<file path="config.mk">
export PLATFORM = asap7
export DESIGN_NAME = mem_arbiter
export DESIGN_NICKNAME = d
export VERILOG_FILES = /design/src/rtl/custom_pkg.sv /design/src/rtl/riscv_pkg.sv /design/src/rtl/mem_arb_pick.sv /design/src/rtl/mem_arbiter.sv
export SDC_FILE = /design/constraint.sdc
export NUM_CORES = 1
export LEC_CHECK = 0
export ABC_CLOCK_PERIOD_IN_PS = 580
export BUFFER_PORTS_ARGS = -buffer_cell BUFx2_ASAP7_75t_R
export CORE_MARGIN = 1
export CORE_UTILIZATION = 50
export CORNER = BC
export CTS_CLUSTER_DIAMETER = 30
export DETAILED_ROUTE_END_ITERATION = 8
export GPL_ROUTABILITY_DRIVEN = 1
export HOLD_SLACK_MARGIN = 12.0
export MAX_ROUTING_LAYER = M5
export PLACE_DENSITY = 0.95
export SKIP_LAST_GASP = 1
export SLEW_MARGIN = 25
export SYNTH_ARGS = -nofsm -noshare
export SYNTH_HDL_FRONTEND = slang
export SYNTH_HIERARCHICAL = 1
export SYNTH_MINIMUM_KEEP_SIZE = 0
export SYNTH_SLANG_ARGS = --single-unit
</file>
<file path="constraint.sdc">
# times in ps, capacitances in fF
create_clock -name clk_i -period 580 [get_ports clk_i]
set_input_delay 116 -clock clk_i [delete_from_list [all_inputs] [get_ports clk_i]]
set_output_delay 116 -clock clk_i [all_outputs]
set_load 2 [all_outputs]
</file>
<file path="src/rtl/custom_pkg.sv">
// Arbiter FSM state and transaction-owner encodings.
package custom_pkg;
    typedef enum logic [1:0] {
        IDLE,
        ISSUE,
        WAIT
    } arb_state_t;

    typedef enum logic [1:0] {
        OWN_NONE,
        OWN_IF,
        OWN_DM,
        OWN_DBG
    } arb_owner_t;
endpackage

</file>
<file path="src/rtl/riscv_pkg.sv">
// Core-wide architectural constants shared by the memory subsystem.
package riscv_pkg;
    localparam int XLEN = 32;
endpackage

</file>
<file path="src/rtl/mem_arb_pick.sv">
// Combinational winner selection with an IF starvation counter.
// Priority is DM > IF > DBG until IF has been denied StarveLimit times in a row.
module mem_arb_pick
    import custom_pkg::*;
#(
    parameter int StarveLimit = 4
) (
    input  logic       clk_i,
    input  logic       rstn_i,
    input  logic       i_en,
    input  logic       i_if_req,
    input  logic       i_dm_req,
    input  logic       i_dbg_req,
    output arb_owner_t o_winner
);
    localparam int CntW = $clog2(StarveLimit + 1);
    localparam logic [CntW-1:0] CntMax = CntW'(StarveLimit);

    logic [CntW-1:0] r_starve_cnt;
    logic            w_if_first;

    assign w_if_first = (r_starve_cnt == CntMax);

    always_comb begin
        o_winner = OWN_NONE;
        if (i_en) begin
            if (w_if_first && i_if_req) begin
                o_winner = OWN_IF;
            end else if (i_dm_req) begin
                o_winner = OWN_DM;
            end else if (i_if_req) begin
                o_winner = OWN_IF;
            end else if (i_dbg_req) begin
                o_winner = OWN_DBG;
            end
        end
    end

    // Only arbitration cycles count as denials; the count holds while a transfer is in flight.
    always_ff @(posedge clk_i or negedge rstn_i) begin
        if (!rstn_i) begin
            r_starve_cnt <= '0;
        end else if (!i_if_req) begin
            r_starve_cnt <= '0;
        end else if (i_en) begin
            if (o_winner == OWN_IF) begin
                r_starve_cnt <= '0;
            end else if (r_starve_cnt != CntMax) begin
                r_starve_cnt <= r_starve_cnt + CntW'(1);
            end
        end
    end
endmodule

</file>
<file path="src/rtl/mem_arbiter.sv">
// Three-port (IF / DM / debug) single-outstanding memory arbiter.
// Debug port arbitration is enabled by defining MEM_ARBITER_DBG_EN.
module mem_arbiter
    import riscv_pkg::*;
    import custom_pkg::*;
#(
    parameter int StarveLimit = 4
) (
    input  logic            clk_i,
    input  logic            rstn_i,

    input  logic            if_req_i,
    input  logic [XLEN-1:0] if_addr_i,
    output logic            if_gnt_o,
    output logic            if_rvalid_o,
    output logic [XLEN-1:0] if_rdata_o,

    input  logic            dm_req_i,
    input  logic            dm_we_i,
    input  logic [3:0]      dm_be_i,
    input  logic [XLEN-1:0] dm_addr_i,
    input  logic [XLEN-1:0] dm_wdata_i,
    output logic            dm_gnt_o,
    output logic            dm_rvalid_o,
    output logic [XLEN-1:0] dm_rdata_o,

    input  logic            dbg_req_i,
    input  logic [XLEN-1:0] dbg_addr_i,
    output logic            dbg_gnt_o,
    output logic            dbg_rvalid_o,
    output logic [XLEN-1:0] dbg_rdata_o,

    output logic            mem_req_o,
    output logic            mem_we_o,
    output logic [3:0]      mem_be_o,
    output logic [XLEN-1:0] mem_addr_o,
    output logic [XLEN-1:0] mem_wdata_o,
    input  logic            mem_ready_i,
    input  logic            mem_rvalid_i,
    input  logic [XLEN-1:0] mem_rdata_i
);
    arb_state_t      r_state;
    arb_state_t      w_state_next;
    arb_owner_t      r_owner;
    arb_owner_t      w_winner;
    logic [XLEN-1:0] r_addr;
    logic            r_we;
    logic [3:0]      r_be;
    logic [XLEN-1:0] r_wdata;
    logic            w_pick_en;
    logic            w_dbg_req;

`ifdef MEM_ARBITER_DBG_EN
    assign w_dbg_req = dbg_req_i;
`else
    logic w_unused_dbg;
    assign w_unused_dbg = dbg_req_i;
    assign w_dbg_req    = 1'b0;
`endif

    // Gating with rstn_i keeps every grant low while reset is held.
    assign w_pick_en = rstn_i && (r_state == IDLE);

    mem_arb_pick #(
        .StarveLimit (StarveLimit)
    ) u_pick (
        .clk_i     (clk_i),
        .rstn_i    (rstn_i),
        .i_en      (w_pick_en),
        .i_if_req  (if_req_i),
        .i_dm_req  (dm_req_i),
        .i_dbg_req (w_dbg_req),
        .o_winner  (w_winner)
    );

    always_ff @(posedge clk_i or negedge rstn_i) begin
        if (!rstn_i) begin
            r_state <= IDLE;
        end else begin
            r_state <= w_state_next;
        end
    end

    // Reads always latch be=4'hF and zero wdata so the memory sees clean fields.
    always_ff @(posedge clk_i or negedge rstn_i) begin
        if (!rstn_i) begin
            r_owner <= OWN_NONE;
            r_addr  <= '0;
            r_we    <= 1'b0;
            r_be    <= 4'h0;
            r_wdata <= '0;
        end else if (w_pick_en && (w_winner != OWN_NONE)) begin
            r_owner <= w_winner;
            case (w_winner)
                OWN_DM: begin
                    r_addr  <= dm_addr_i;
                    r_we    <= dm_we_i;
                    r_be    <= dm_we_i ? dm_be_i : 4'hF;
                    r_wdata <= dm_we_i ? dm_wdata_i : '0;
                end
                OWN_DBG: begin
                    r_addr  <= dbg_addr_i;
                    r_we    <= 1'b0;
                    r_be    <= 4'hF;
                    r_wdata <= '0;
                end
                default: begin
                    r_addr  <= if_addr_i;
                    r_we    <= 1'b0;
                    r_be    <= 4'hF;
                    r_wdata <= '0;
                end
            endcase
        end
    end

    always_comb begin
        w_state_next = r_state;
        if_gnt_o     = 1'b0;
        dm_gnt_o     = 1'b0;
        dbg_gnt_o    = 1'b0;
        if_rvalid_o  = 1'b0;
        dm_rvalid_o  = 1'b0;
        dbg_rvalid_o = 1'b0;
        if_rdata_o   = '0;
        dm_rdata_o   = '0;
        dbg_rdata_o  = '0;
        mem_req_o    = 1'b0;
        mem_we_o     = 1'b0;
        mem_be_o     = 4'h0;
        mem_addr_o   = '0;
        mem_wdata_o  = '0;
        case (r_state)
            IDLE: begin
                if_gnt_o = (w_winner == OWN_IF);
                dm_gnt_o = (w_winner == OWN_DM);
`ifdef MEM_ARBITER_DBG_EN
                dbg_gnt_o = (w_winner == OWN_DBG);
`endif
                if (w_winner != OWN_NONE) begin
                    w_state_next = ISSUE;
                end
            end
            ISSUE: begin
                mem_req_o   = 1'b1;
                mem_we_o    = r_we;
                mem_be_o    = r_be;
                mem_addr_o  = r_addr;
                mem_wdata_o = r_wdata;
                if (mem_ready_i) begin
                    w_state_next = r_we ? IDLE : WAIT;
                end
            end
            WAIT: begin
                if (mem_rvalid_i) begin
                    case (r_owner)
                        OWN_IF: begin
                            if_rvalid_o = 1'b1;
                            if_rdata_o  = mem_rdata_i;
                        end
                        OWN_DM: begin
                            dm_rvalid_o = 1'b1;
                            dm_rdata_o  = mem_rdata_i;
                        end
`ifdef MEM_ARBITER_DBG_EN
                        OWN_DBG: begin
                            dbg_rvalid_o = 1'b1;
                            dbg_rdata_o  = mem_rdata_i;
                        end
`endif
                        default: ;
                    endcase
                    w_state_next = IDLE;
                end
            end
            default: w_state_next = IDLE;
        endcase
    end
endmodule

</file>
# Word-level counts from Yosys, hierarchy flattened
# Index checks and enable logic that the tools add are counted.
# op_classes
add_sub_neg,1
n_mul,0
div_mod_pow,0
order_cmp,0
n_eq_ne,14
n_shift,0
mux,38
n_bitwise,0
n_reduce_logical,7
# op_table
operator,count
$mux 32,10
$pmux 32 s2,1
$mux 2,7
$mux 1,12
$mux 3,4
$mux 4,3
$eq 2x2->1 const B,4
$eq 2x1->1 const B,3
$pmux 2 s3,1
$ne 2x1->1 const B,2
$ne 2x2->1 const B,2
$add 3x1->3 const B,1
$eq 3x3->1 const B,1
$logic_and 1x1->1,3
$ne 3x1->1 const B,1
$ne 3x3->1 const B,1
$reduce_and 3->1,1
$logic_not 2->1,1
$reduce_and 2->1,1
$reduce_bool 2->1,1
# totals
regBits,76
latchBits,0
ram_bits,0
mem_bits_ro,0
input_bits,172
out_inout_bits,172
word_cells,67
memories,0

# Logic depth before layout (Yosys ltp)
# Gate-level depths: netlist of the first run.
# logic_depth
word_depth,8
ltp_mapped,11
ltp_nobuf,6

# Modules after synthesis
# The synthesis of the first run kept the hierarchy.
# modules_own_cells
module,instances,cells_each,area_each_um2,seq_area_each_um2
mem_arbiter,1,554,73.396,27.673
mem_arb_pick,1,25,3.106,1.137

# Worst setup path before layout of the first run
# Ideal clock, no wire load.
# synth_path
path_type,input-to-output
startpoint,input rstn_i
endpoint,output dm_gnt_o
arrival_time_ps,284.9
t_required_ps,464.0
setup_slack_ps,179.1
cell_stages,9
path_buffers,4
path_cell_list,AND3x4 -> BUFx3 -> BUFx3 -> INVx1 -> AOI21x1 -> BUFx3 -> INVx2 -> BUFx2 -> AND4x1
# synth_via
elab_chain_len,4
# synth_lines
item,line,rtl
start: declaration,mem_arbiter.sv:10,"input logic rstn_i,"
$logic_and 1x1->1,mem_arbiter.sv:62,assign w_pick_en = rstn_i && (r_state == IDLE);
named net w_pick_en,mem_arbiter.sv:50,logic w_pick_en;
$mux 2,mem_arb_pick.sv:26,if (i_en) begin
named net w_winner[0],mem_arbiter.sv:45,arb_owner_t w_winner;
$eq 2x2->1,mem_arbiter.sv:136,dm_gnt_o = (w_winner == OWN_DM);
$mux 1,mem_arbiter.sv:133,case (r_state)
end: declaration,mem_arbiter.sv:23,"output logic dm_gnt_o,"
# The timed path passes the listed nets, and every way through them passes these cells.

# Worst setup path in the final report of the first run
# layout_path
startpoint,input rstn_i
endpoint,output dm_gnt_o
# layout_via
elab_chain_len,4
# layout_lines
item,line
$logic_and 1x1->1,mem_arbiter.sv:62
$mux 2,mem_arb_pick.sv:26
named net w_winner[0],mem_arbiter.sv:45
$eq 2x2->1,mem_arbiter.sv:136
$mux 1,mem_arbiter.sv:133
# The timed path passes the listed nets, and every way through them passes these cells.

==> results of run 1 <==
==> per-stage QoR <==
step                setup WS [ps]   power, W    util  instance area, µm²
CTS                         104.2   0.001055  0.6826               102.1
detailed placement          104.2  0.0009162  0.6704               100.3
global route                96.95   0.001091  0.6826               102.1
floorplan                   179.1  0.0007960       -               81.27
global placement            107.4  0.0009064  0.6704               100.3
finish                      111.1   0.001053  0.6826               102.1
==> area by class of cell <==
class	instances	area (µm²)
clock buffer	12	1.458
clock inverter	4	0.3645
fill	810	47.49
inverter	83	3.674
multi-input combinational	330	37.12
sequential	76	28.81
tap	90	2.624
tie	112	4.899
timing repair buffer	316	23.15
==> worst reg2reg max path, stage by stage (launching register included) <==
cell	delay, ps
DFFASRHQNx1	61
AND3x4	48
INVx1	27
AOI21x1	14
INVx2	50
AND4x2	83
AO22x1	48
==> power by group <==
| group | total [W] | internal (W) | switching [W] |
|---|---|---|---|
| clock | 0.000141 | 0.0000671 | 0.0000741 |
| combinational | 0.000559 | 0.000262 | 0.000297 |
| sequential | 0.000353 | 0.000317 | 0.0000363 |
==> layout by cell type (no fill, tap or decap), types with 2 or more instances in the layout <==
cell         Yosys  layout
AND2x2          98      98
AND3x1          66      66
AND4x1           2       2
AND4x2           2       2
AND5x1           2       2
AO211x2         32      32
AO21x1          38      38
AO22x1           7       7
AO22x2          25      25
AO32x1          33      33
AOI21x1          4       4
AOI22x1          4       4
BUFx12           0       2
BUFx2           74     309
BUFx3            9       8
BUFx4            0       9
DFFASRHQNx1     76      76
INVx1           81      81
INVx3            1       2
INVx5            0       2
NOR2x1           5       5
OA211x2          2       2
OA21x2           3       3
TIEHIx1          2      76
TIELOx1          1      36
==> registers in the layout (all words and copies together), names as in the netlist <==
register             count
r_state                  2
r_we                     1
r_wdata                 32
r_owner                  2
r_be                     4
r_addr                  32
u_pick/r_starve_cnt      3
==> path summary, 6_finish.rpt <==
kind	endpoint	slack (ps)
worst max register to register	r_wdata[1]$_DFFE_PN0P_	235
worst max-delay path	dm_gnt_o	111
worst min-delay path	r_be[1]$_DFFE_PN0P_	40
worst min register to register	r_be[1]$_DFFE_PN0P_	40
min in group asynchronous	r_be[1]$_DFFE_PN0P_	77
max in group asynchronous	r_addr[24]$_DFFE_PN0P_	407
==> kinds of logic after synthesis <==
family | Yosys count | synth area share
AOI/OAI and AO/OA | 149 | 0.2733
xor gates and xnor gates | 1 | 0.002096
buffers and inverters | 170 | 0.1365
DFF | 76 | 0.3766
other | 3 | 0.001715
and+or+nand+nor | 180 | 0.2098
==> metal layers <==
layer  GRT usage  up-vias  wire length [µm]
M5       0.07001        0               205
M7             -        -                 0
M6             -        0                 0
M4       0.06376      216               327
M1             -     2523                 -
M3        0.2057      627               885
M2        0.2579     3314               675
==> impl_metrics.csv, run 1 <==
group,metric,value,unit
logic_synthesis,yosys-top-cells-count,"AND2x2 (98), INVx1 (81), DFFASRHQNx1 (76), BUFx2 (74), AND3x1 (66)",
cts,root_buffer,"BUFx4",
job,max-cap-violations,0,
cts,cts_hold_buf,0,
floorplanning,start_util,0.5114,
cts,cts.sinks,76,
placement,place_hpwl,1623,µm
timing,timing.final.crit_period,468.9,ps
cts,htreeDepth,3,
cts,post-cts-setup-buffer-count,0,
worst_setup_path,start_kind,"input pin",
worst_setup_path,cp_top_family,"buffers and inverters",
power,power_per_cell_area,10320,nW/µm²
logic_synthesis,synth-seq-area-share,0.3766,
logic_synthesis,synth_ff_type,"DFFASRHQNx1",
cts,cts_buffers,9,
worst_setup_path,slowest_delay,56,ps
timing,tns,0,ps
layout,final_cells,1023,
timing,slew_headroom,0.5147,
routing,drtIter0Drc,219,
worst_setup_path,rr_startpoint,"r_state[0]$_DFFE_PN0P_",
global_routing,grt_max_degree,71,
logic_synthesis,async_reset_ff_frac,1.000,
cts,cts_tree,"built",
timing,fin_skew,2.650,ps
cts,cts_resized,0,
worst_setup_path,path_depth,7,
worst_setup_path,cp.buffers_inverters,4,
worst_setup_path,crit_start,"rstn_i",
floorplanning,die_area,206.5,µm²
routing,dr.pass1.iters,4,
power,p_leak,52.83,nW
worst_setup_path,path_class,"in2out",
layout,fin_nets,1100,
routing,wl_per_cell,2.046,µm
status,status,"completed",
timing,post-route-period-util,0.8085,
timing,maxClockFrequency,2133,MHz
logic_synthesis,netlist_area,76.50,µm²
worst_setup_path,crit_chain,"BUFx2 > AND3x4 > INVx1 > AOI21x1 > INVx2 > AND4x1 > BUFx2",
logic_synthesis,synth.most_common_cell,"AND2x2",
worst_setup_path,reg2reg_depth,6,
hold_path,hp-class,"reg2reg",
global_routing,grt_pass1_vias,6351,
worst_setup_path,critPathMostFrequentCell,"BUFx2",
hold_path,hold_depth,1,
timing,worstMarginPinSlew,155.3,ps
placement,numPortBuffers,308,
worst_setup_path,endpoint_kind,"output port",
logic_synthesis,synth.area.top_cells,"DFFASRHQNx1 (38%), AND2x2 (11%), AO211x2 (9.8%), AND3x1 (7.5%), BUFx2 (7.1%)",
timing,holdWs,40.50,ps
timing,finalSetupViolations,0,
placement,place_inst,1007,
layout,areaGrowthSynthToFinish,33.47,%
logic_synthesis,synth-seq-cells,76,
floorplanning,ios,344,
logic_synthesis,syn-instance-count,579,
routing,vias_per_cell,6.530,
logic_synthesis,yosys.area.top_type,"DFFASRHQNx1",
routing,drc,0,
routing,vias,6680,
floorplanning,fp-row-count,45,
logic_synthesis,syn_avg_cell_area,0.1321,µm²
layout,layout-drive-gt1-share,0.5359,
floorplanning,chipWidth,14.37,µm
hold_path,hold_path_startpoint,"r_be[1]$_DFFE_PN0P_",
logic_synthesis,synth_cell_types,31,
worst_setup_path,cp_data_required_time,464,ps
layout,insertedDiodeCount,0,
global_routing,overflow,0,
routing,drt-total-wl,2093,µm
timing,hold_viol,0,
floorplanning,core,149.6,µm²
global_routing,grtUsageTotal,0.1558,
logic_synthesis,ys_warn_count,33,
worst_setup_path,crit_fanout,43,
placement,globalplace.congestion,0.6496,
timing,slew_violations,0,
worst_setup_path,arrival,353,ps
power,ir_worst_vdd,2.984,mV
cts,path_clk_slew,18,ps
cts,cts_buffer_depth,2,
routing,drtAntennaViolNets,0,
cts,worstSkewPairLatency,47,ps
floorplanning,die_y,14.37,µm
logic_synthesis,synth_top_area_frac,0.3766,
timing,grt_setup_unrepaired,"no",
worst_setup_path,crit_path_top_delay_cell,"AND3x4",
global_routing,grt_pass1_wl,3200,µm
No activity file was read; power rests on OpenSTA's default activity.
==> run 2: changes to the inputs <==
--- a/config.mk
+++ b/config.mk
@@ -5,10 +5,10 @@
 export SDC_FILE = /design/constraint.sdc
 export NUM_CORES = 1
 export LEC_CHECK = 0
-export ABC_CLOCK_PERIOD_IN_PS = 580
+export ABC_CLOCK_PERIOD_IN_PS = 490
 export BUFFER_PORTS_ARGS = -buffer_cell BUFx2_ASAP7_75t_R
 export CORE_MARGIN = 1
-export CORE_UTILIZATION = 50
+export CORE_UTILIZATION = 47
 export CORNER = BC
 export CTS_CLUSTER_DIAMETER = 30
 export DETAILED_ROUTE_END_ITERATION = 8
==> constraint.sdc (replaced) <==
# times in ps, capacitances in fF
create_clock -name clk_i -period 490 [get_ports clk_i]
set_input_delay 98 -clock clk_i [delete_from_list [all_inputs] [get_ports clk_i]]
set_output_delay 98 -clock clk_i [all_outputs]
set_load 2 [all_outputs]
==> impl_metrics.csv, run 2 (synthesis gave the netlist of run 1 again) <==
group,metric,value,unit
worst_setup_path,r2r_slack,132,ps
cts,cts_hold_buf,0,
routing,m2_length,684,µm
worst_setup_path,critPathMostFrequentCell,"BUFx2",
worst_setup_path,path_class,"in2out",
routing,wl_per_cell,2.092,µm
cts,htreeDepth,3,
routing,route.m3.wl,891,µm
global_routing,grtUsageTotal,0.1520,
cts,post-cts-setup-buffer-count,0,
floorplanning,chipWidth,14.76,µm
global_routing,overflow,0,
hold_path,hp-class,"reg2reg",
placement,globalplace.congestion,0.6704,
worst_setup_path,cp_data_required_time,392,ps
timing,post-route-period-util,0.7682,
timing,grt_setup_unrepaired,"no",
placement,place_hpwl,1648,µm
global_routing,grt_pass1_wl,3193,µm
cts,cts_buffer_depth,2,
power,p_leak,52.98,nW
timing,slew_violations,0,
timing,maxClockFrequency,2657,MHz
placement,numPortBuffers,308,
floorplanning,core,157.6,µm²
hold_path,hold_path_startpoint,"r_be[2]$_DFFE_PN0P_",
worst_setup_path,crit_path_top_delay_cell,"AND3x1",
floorplanning,ios,344,
worst_setup_path,endpoint_kind,"output port",
floorplanning,start_util,0.4854,
timing,hold_viol,0,
hold_path,min_to,"r_be[2]$_DFFE_PN0P_",
cts,worstSkewPairLatency,48,ps
placement,dp_slack,73.66,ps
routing,dr.pass1.iters,4,
cts,cts_resized,0,
global_routing,grt_pass1_vias,6298,
power,ir_worst_vdd,3.377,mV
layout,layout-drive-gt1-share,0.5359,
layout,layout_common_cells,"BUFx2 (308), AND2x2 (98), INVx1 (81)",
layout,fin_nets,1100,
routing,top_layer,"M5",
status,status,"completed",
power,power_per_cell_area,12200,nW/µm²
floorplanning,die_y,14.76,µm
routing,drtAntennaViolNets,0,
worst_setup_path,rr_startpoint,"r_state[0]$_DFFE_PN0P_",
cts,root_buffer,"BUFx4",
cts,cts_buffers,9,
layout,areaGrowthSynthToFinish,33.98,%
routing,drtIter0Drc,181,
hold_path,hold_depth,1,
timing,worstMarginPinSlew,172.9,ps
timing,fin_skew,2.971,ps
cts,cts_tree,"built",
worst_setup_path,r2r_end,"r_wdata[2]$_DFFE_PN0P_",
worst_setup_path,slowest_delay,63,ps
layout,layout_commonest_cell,"BUFx2",
routing,vias_per_cell,6.475,
worst_setup_path,reg2reg_depth,8,
layout,insertedDiodeCount,0,
cts,cts.sinks,76,
routing,dr_wl_m4,338,µm
routing,drt-total-wl,2144,µm
floorplanning,die_area,217.8,µm²
floorplanning,fp-row-count,46,
timing,fin_ws,113.6,ps
worst_setup_path,crit_chain,"BUFx2 > AND3x4 > AND3x1 > INVx1 > AND4x1 > BUFx2",
worst_setup_path,start_kind,"input pin",
timing,slew_headroom,0.4598,
routing,vias,6637,
global_routing,grt_max_degree,73,
timing,tns,0,ps
layout,largestRegisters,"r_addr: 32 flops, r_wdata: 32 flops, r_be: 4 flops",
timing,timing.final.crit_period,376.4,ps
layout,fill_cells,835,
cts,path_clk_slew,19,ps
worst_setup_path,arrival,278,ps
timing,finalSetupViolations,0,
worst_setup_path,crit_fanout,43,
job,max-cap-violations,0,
routing,drc,0,
[run 2: stage by stage]
stage	cell area [µm²]	cells	total power, W	hold slack [ps]	util
3_3_place_gp	100.5	1009	0.001076	39.60	0.6374
6_report	102.5	1025	0.001250	40.18	0.6503
3_5_place_dp	100.5	1009	0.001087	40.30	0.6374
4_1_cts	102.5	1025	0.001251	40.26	0.6503
5_1_grt	102.5	1025	0.001296	39.59	0.6503
2_1_floorplan	81.27	688	0.0009422	38.52	-
[run 2: critical path: cells and delay by family]
family | cells | cell delay, ps
buffers and inverters | 3 | 50
AND/OR/NAND/NOR | 3 | 123
[run 2: area by class of cell]
| class | count | area (µm²) | share of cell area |
|---|---|---|---|
| clock inverters | 5 | 0.7144 | 0.006970 |
| well taps | 92 | 2.683 | 0.02617 |
| flip-flops and latches | 76 | 28.81 | 0.2811 |
| tie cells | 112 | 4.899 | 0.04780 |
| multi-input cells | 330 | 37.12 | 0.3622 |
| inverters | 83 | 3.674 | 0.03585 |
| clock buffers | 11 | 1.327 | 0.01294 |
| repair buffers | 316 | 23.27 | 0.2270 |
[run 2: how the worst max path moves through the flow]
stage	from	to	slack (ps)	depth (start not counted)
after detailed placement	rstn_i	r_wdata[29]$_DFFE_PN0P_	74	9
after floorplan	rstn_i	dm_gnt_o	125	9
after global routing	r_state[0]$_DFFE_PN0P_	if_gnt_o	105	5
final	rstn_i	if_gnt_o	114	6
after CTS	r_state[0]$_DFFE_PN0P_	dm_gnt_o	108	7
after global placement	rstn_i	r_wdata[10]$_DFFE_PN0P_	78	9
[run 2: where the power goes]
group          switching, W  internal, W  total (W)
logic              0.000352     0.000312   0.000664
clock network     0.0000933    0.0000749   0.000168
registers         0.0000429     0.000375   0.000418
[run 2: metal layers]
metal | up-vias | GRT usage
M7 | - | -
M6 | 0 | -
M5 | 0 | 0.07239
M4 | 215 | 0.06170
M3 | 631 | 0.1999
M2 | 3268 | 0.2487
M1 | 2523 | -
==> run 3: changes to the inputs <==
--- a/config.mk
+++ b/config.mk
@@ -5,17 +5,17 @@
 export SDC_FILE = /design/constraint.sdc
 export NUM_CORES = 1
 export LEC_CHECK = 0
-export ABC_CLOCK_PERIOD_IN_PS = 490
+export ABC_CLOCK_PERIOD_IN_PS = 330
 export BUFFER_PORTS_ARGS = -buffer_cell BUFx2_ASAP7_75t_R
 export CORE_MARGIN = 1
-export CORE_UTILIZATION = 47
+export CORE_UTILIZATION = 42
 export CORNER = BC
 export CTS_CLUSTER_DIAMETER = 30
 export DETAILED_ROUTE_END_ITERATION = 8
 export GPL_ROUTABILITY_DRIVEN = 1
 export HOLD_SLACK_MARGIN = 12.0
 export MAX_ROUTING_LAYER = M5
-export PLACE_DENSITY = 0.95
+export PLACE_DENSITY = 0.91
 export SKIP_LAST_GASP = 1
 export SLEW_MARGIN = 25
 export SYNTH_ARGS = -nofsm -noshare
==> constraint.sdc (replaced) <==
# times in ps, capacitances in fF
create_clock -name clk_i -period 330 [get_ports clk_i]
set_input_delay 66 -clock clk_i [delete_from_list [all_inputs] [get_ports clk_i]]
set_output_delay 66 -clock clk_i [all_outputs]
set_load 2 [all_outputs]
==> impl_metrics.csv, run 3 (synthesis gave the netlist of run 1 again) <==
group,metric,value,unit
routing,vias,6761,
floorplanning,start_util,0.4300,
power,power_per_cell_area,17850,nW/µm²
timing,worstMarginPinSlew,162.9,ps
timing,maxClockFrequency,3239,MHz
layout,layout-drive-gt1-share,0.5403,
floorplanning,core,177.9,µm²
cts,htreeDepth,3,
routing,vias_per_cell,6.501,
job,max-cap-violations,0,
timing,timing.final.crit_period,308.7,ps
layout,fin_nets,1110,
timing,finalSetupViolations,0,
cts,cts_tree,"built",
hold_path,hp-class,"in2reg",
cts,cts.sinks,76,
timing,hold_viol,0,
routing,wl_per_cell,2.088,µm
power,total_power,0.001844,W
global_routing,grtUsageTotal,0.1388,
layout,final_cells,1040,
floorplanning,die_y,15.50,µm
timing,slew_violations,0,
global_routing,grt_max_degree,77,
placement,place_inst,1023,
power,combinationalPowerShare,0.543,
worst_setup_path,arrival,243,ps
layout,areaGrowthSynthToFinish,35.07,%
placement,globalplace.congestion,0.6429,
cts,worstSkewPairLatency,48,ps
worst_setup_path,cp_data_required_time,264,ps
placement,dpl_cell_area,101.6,µm²
routing,route.m3.wl,907,µm
power,switching_share,0.3898,
cts,cts_buffers,9,
cts,cts_buffer_depth,2,
timing,tns,0,ps
worst_setup_path,endpoint_kind,"output port",
floorplanning,chipWidth,15.50,µm
routing,drc,0,
power,power.internal,0.001125,W
power,ir_worst_vdd,4.627,mV
timing,post-route-period-util,0.9355,
routing,dr_wl_m4,316,µm
timing,grt_setup_unrepaired,"no",
floorplanning,die_area,240.1,µm²
placement,numPortBuffers,308,
layout,final_cell_area,103.3,µm²
layout,layout_commonest_cell,"BUFx2",
routing,dr.pass1.iters,4,
global_routing,grt_pass1_vias,6398,
routing,drtIter0Drc,200,
layout,layout_common_cells,"BUFx2 (308), AND2x2 (98), INVx1 (81)",
status,status,"completed",
global_routing,overflow,0,
cts,cts_hold_buf,0,
floorplanning,fp-row-count,49,
worst_setup_path,crit_fanout,20,
power,switching_power,0.0007188,W
routing,m2_length,718,µm
floorplanning,ios,344,
cts,path_clk_slew,19,ps
cts,root_buffer,"BUFx4",
timing,slew_headroom,0.4909,
power,seqPwrFrac,0.335,
layout,insertedDiodeCount,0,
power,p_leak,54.08,nW
routing,drtAntennaViolNets,0,
global_routing,grt_pass1_wl,3273,µm
placement,place_hpwl,1713,µm
layout,largestRegisters,"r_addr: 32 flops, r_wdata: 32 flops, r_be: 4 flops",
timing,fin_skew,2.795,ps
worst_setup_path,path_class,"reg2out",
timing,holdWs,26.05,ps
power,p_clk_frac,0.122,
routing,drt-total-wl,2172,µm
worst_setup_path,start_kind,"register",
run 3: path summary, 6_finish.rpt:
kind                                                     from                       to  slack, ps  cells past startpoint
max                                    r_state[1]$_DFFE_PN0P_           if_rdata_o[31]         21                      5
max reg2reg                u_pick/r_starve_cnt[0]$_DFFE_PN0P_   r_addr[27]$_DFFE_PN0P_         55                      7
min in group asynchronous                              rstn_i  r_wdata[24]$_DFFE_PN0P_         30                      2
min                                             dm_wdata_i[6]   r_wdata[6]$_DFFE_PN0P_         26                      2
max in group asynchronous                              rstn_i   r_addr[26]$_DFFE_PN0P_        241                      2
min reg2reg                               r_be[1]$_DFFE_PN0P_      r_be[1]$_DFFE_PN0P_         40                      1
run 3: critical path, cell delays in order, from the launching register on:
cell and delay [ps]:
DFFASRHQNx1 53, INVx1 16, AND5x1 57, BUFx6f 27, AND2x2 20, BUFx2 15
run 3: metrics by stage:
stage	utilization	setup WS (ps)
finish	0.5809	21.29
global route	0.5809	10.43
CTS	0.5804	6.598
detailed placement	0.5709	16.04
global placement	0.5709	17.79
floorplan	-	29.10
run 3: power by group through the flow:
stage	clock network, W	logic (W)	registers [W]
after floorplan	0	0.000776	0.000623
after global placement	0	0.000980	0.000629
after detailed placement	0	0.000991	0.000632
after CTS	0.000227	0.00100	0.000619
after global routing	0.000237	0.00105	0.000624
final	0.000225	0.00100	0.000618
run 3: timing repair:
item / in CTS / in global routing
hold endpoints to repair: 0 / 0
gates resized for setup: 1 / 0
setup buffers: 1 / 1
pin swaps: 0 / 0
endpoints found under the setup margin: 1 / 1
run 3: cell type report:
type / count / area (µm²)
tie: 112 / 4.899
clock inverter: 5 / 0.4228
clock buffer: 10 / 1.152
multi-input combinational: 330 / 37.12
timing repair buffer: 326 / 24.38
tap: 98 / 2.858
sequential: 76 / 28.81
fill: 937 / 74.56
inverter: 83 / 3.689
run 3: per-layer routing:
layer	GRT usage	share of wire
M2	0.2220	0.33
M3	0.1816	0.42
M4	0.06266	0.15
M5	0.06697	0.11
M6	-	0
M7	-	0
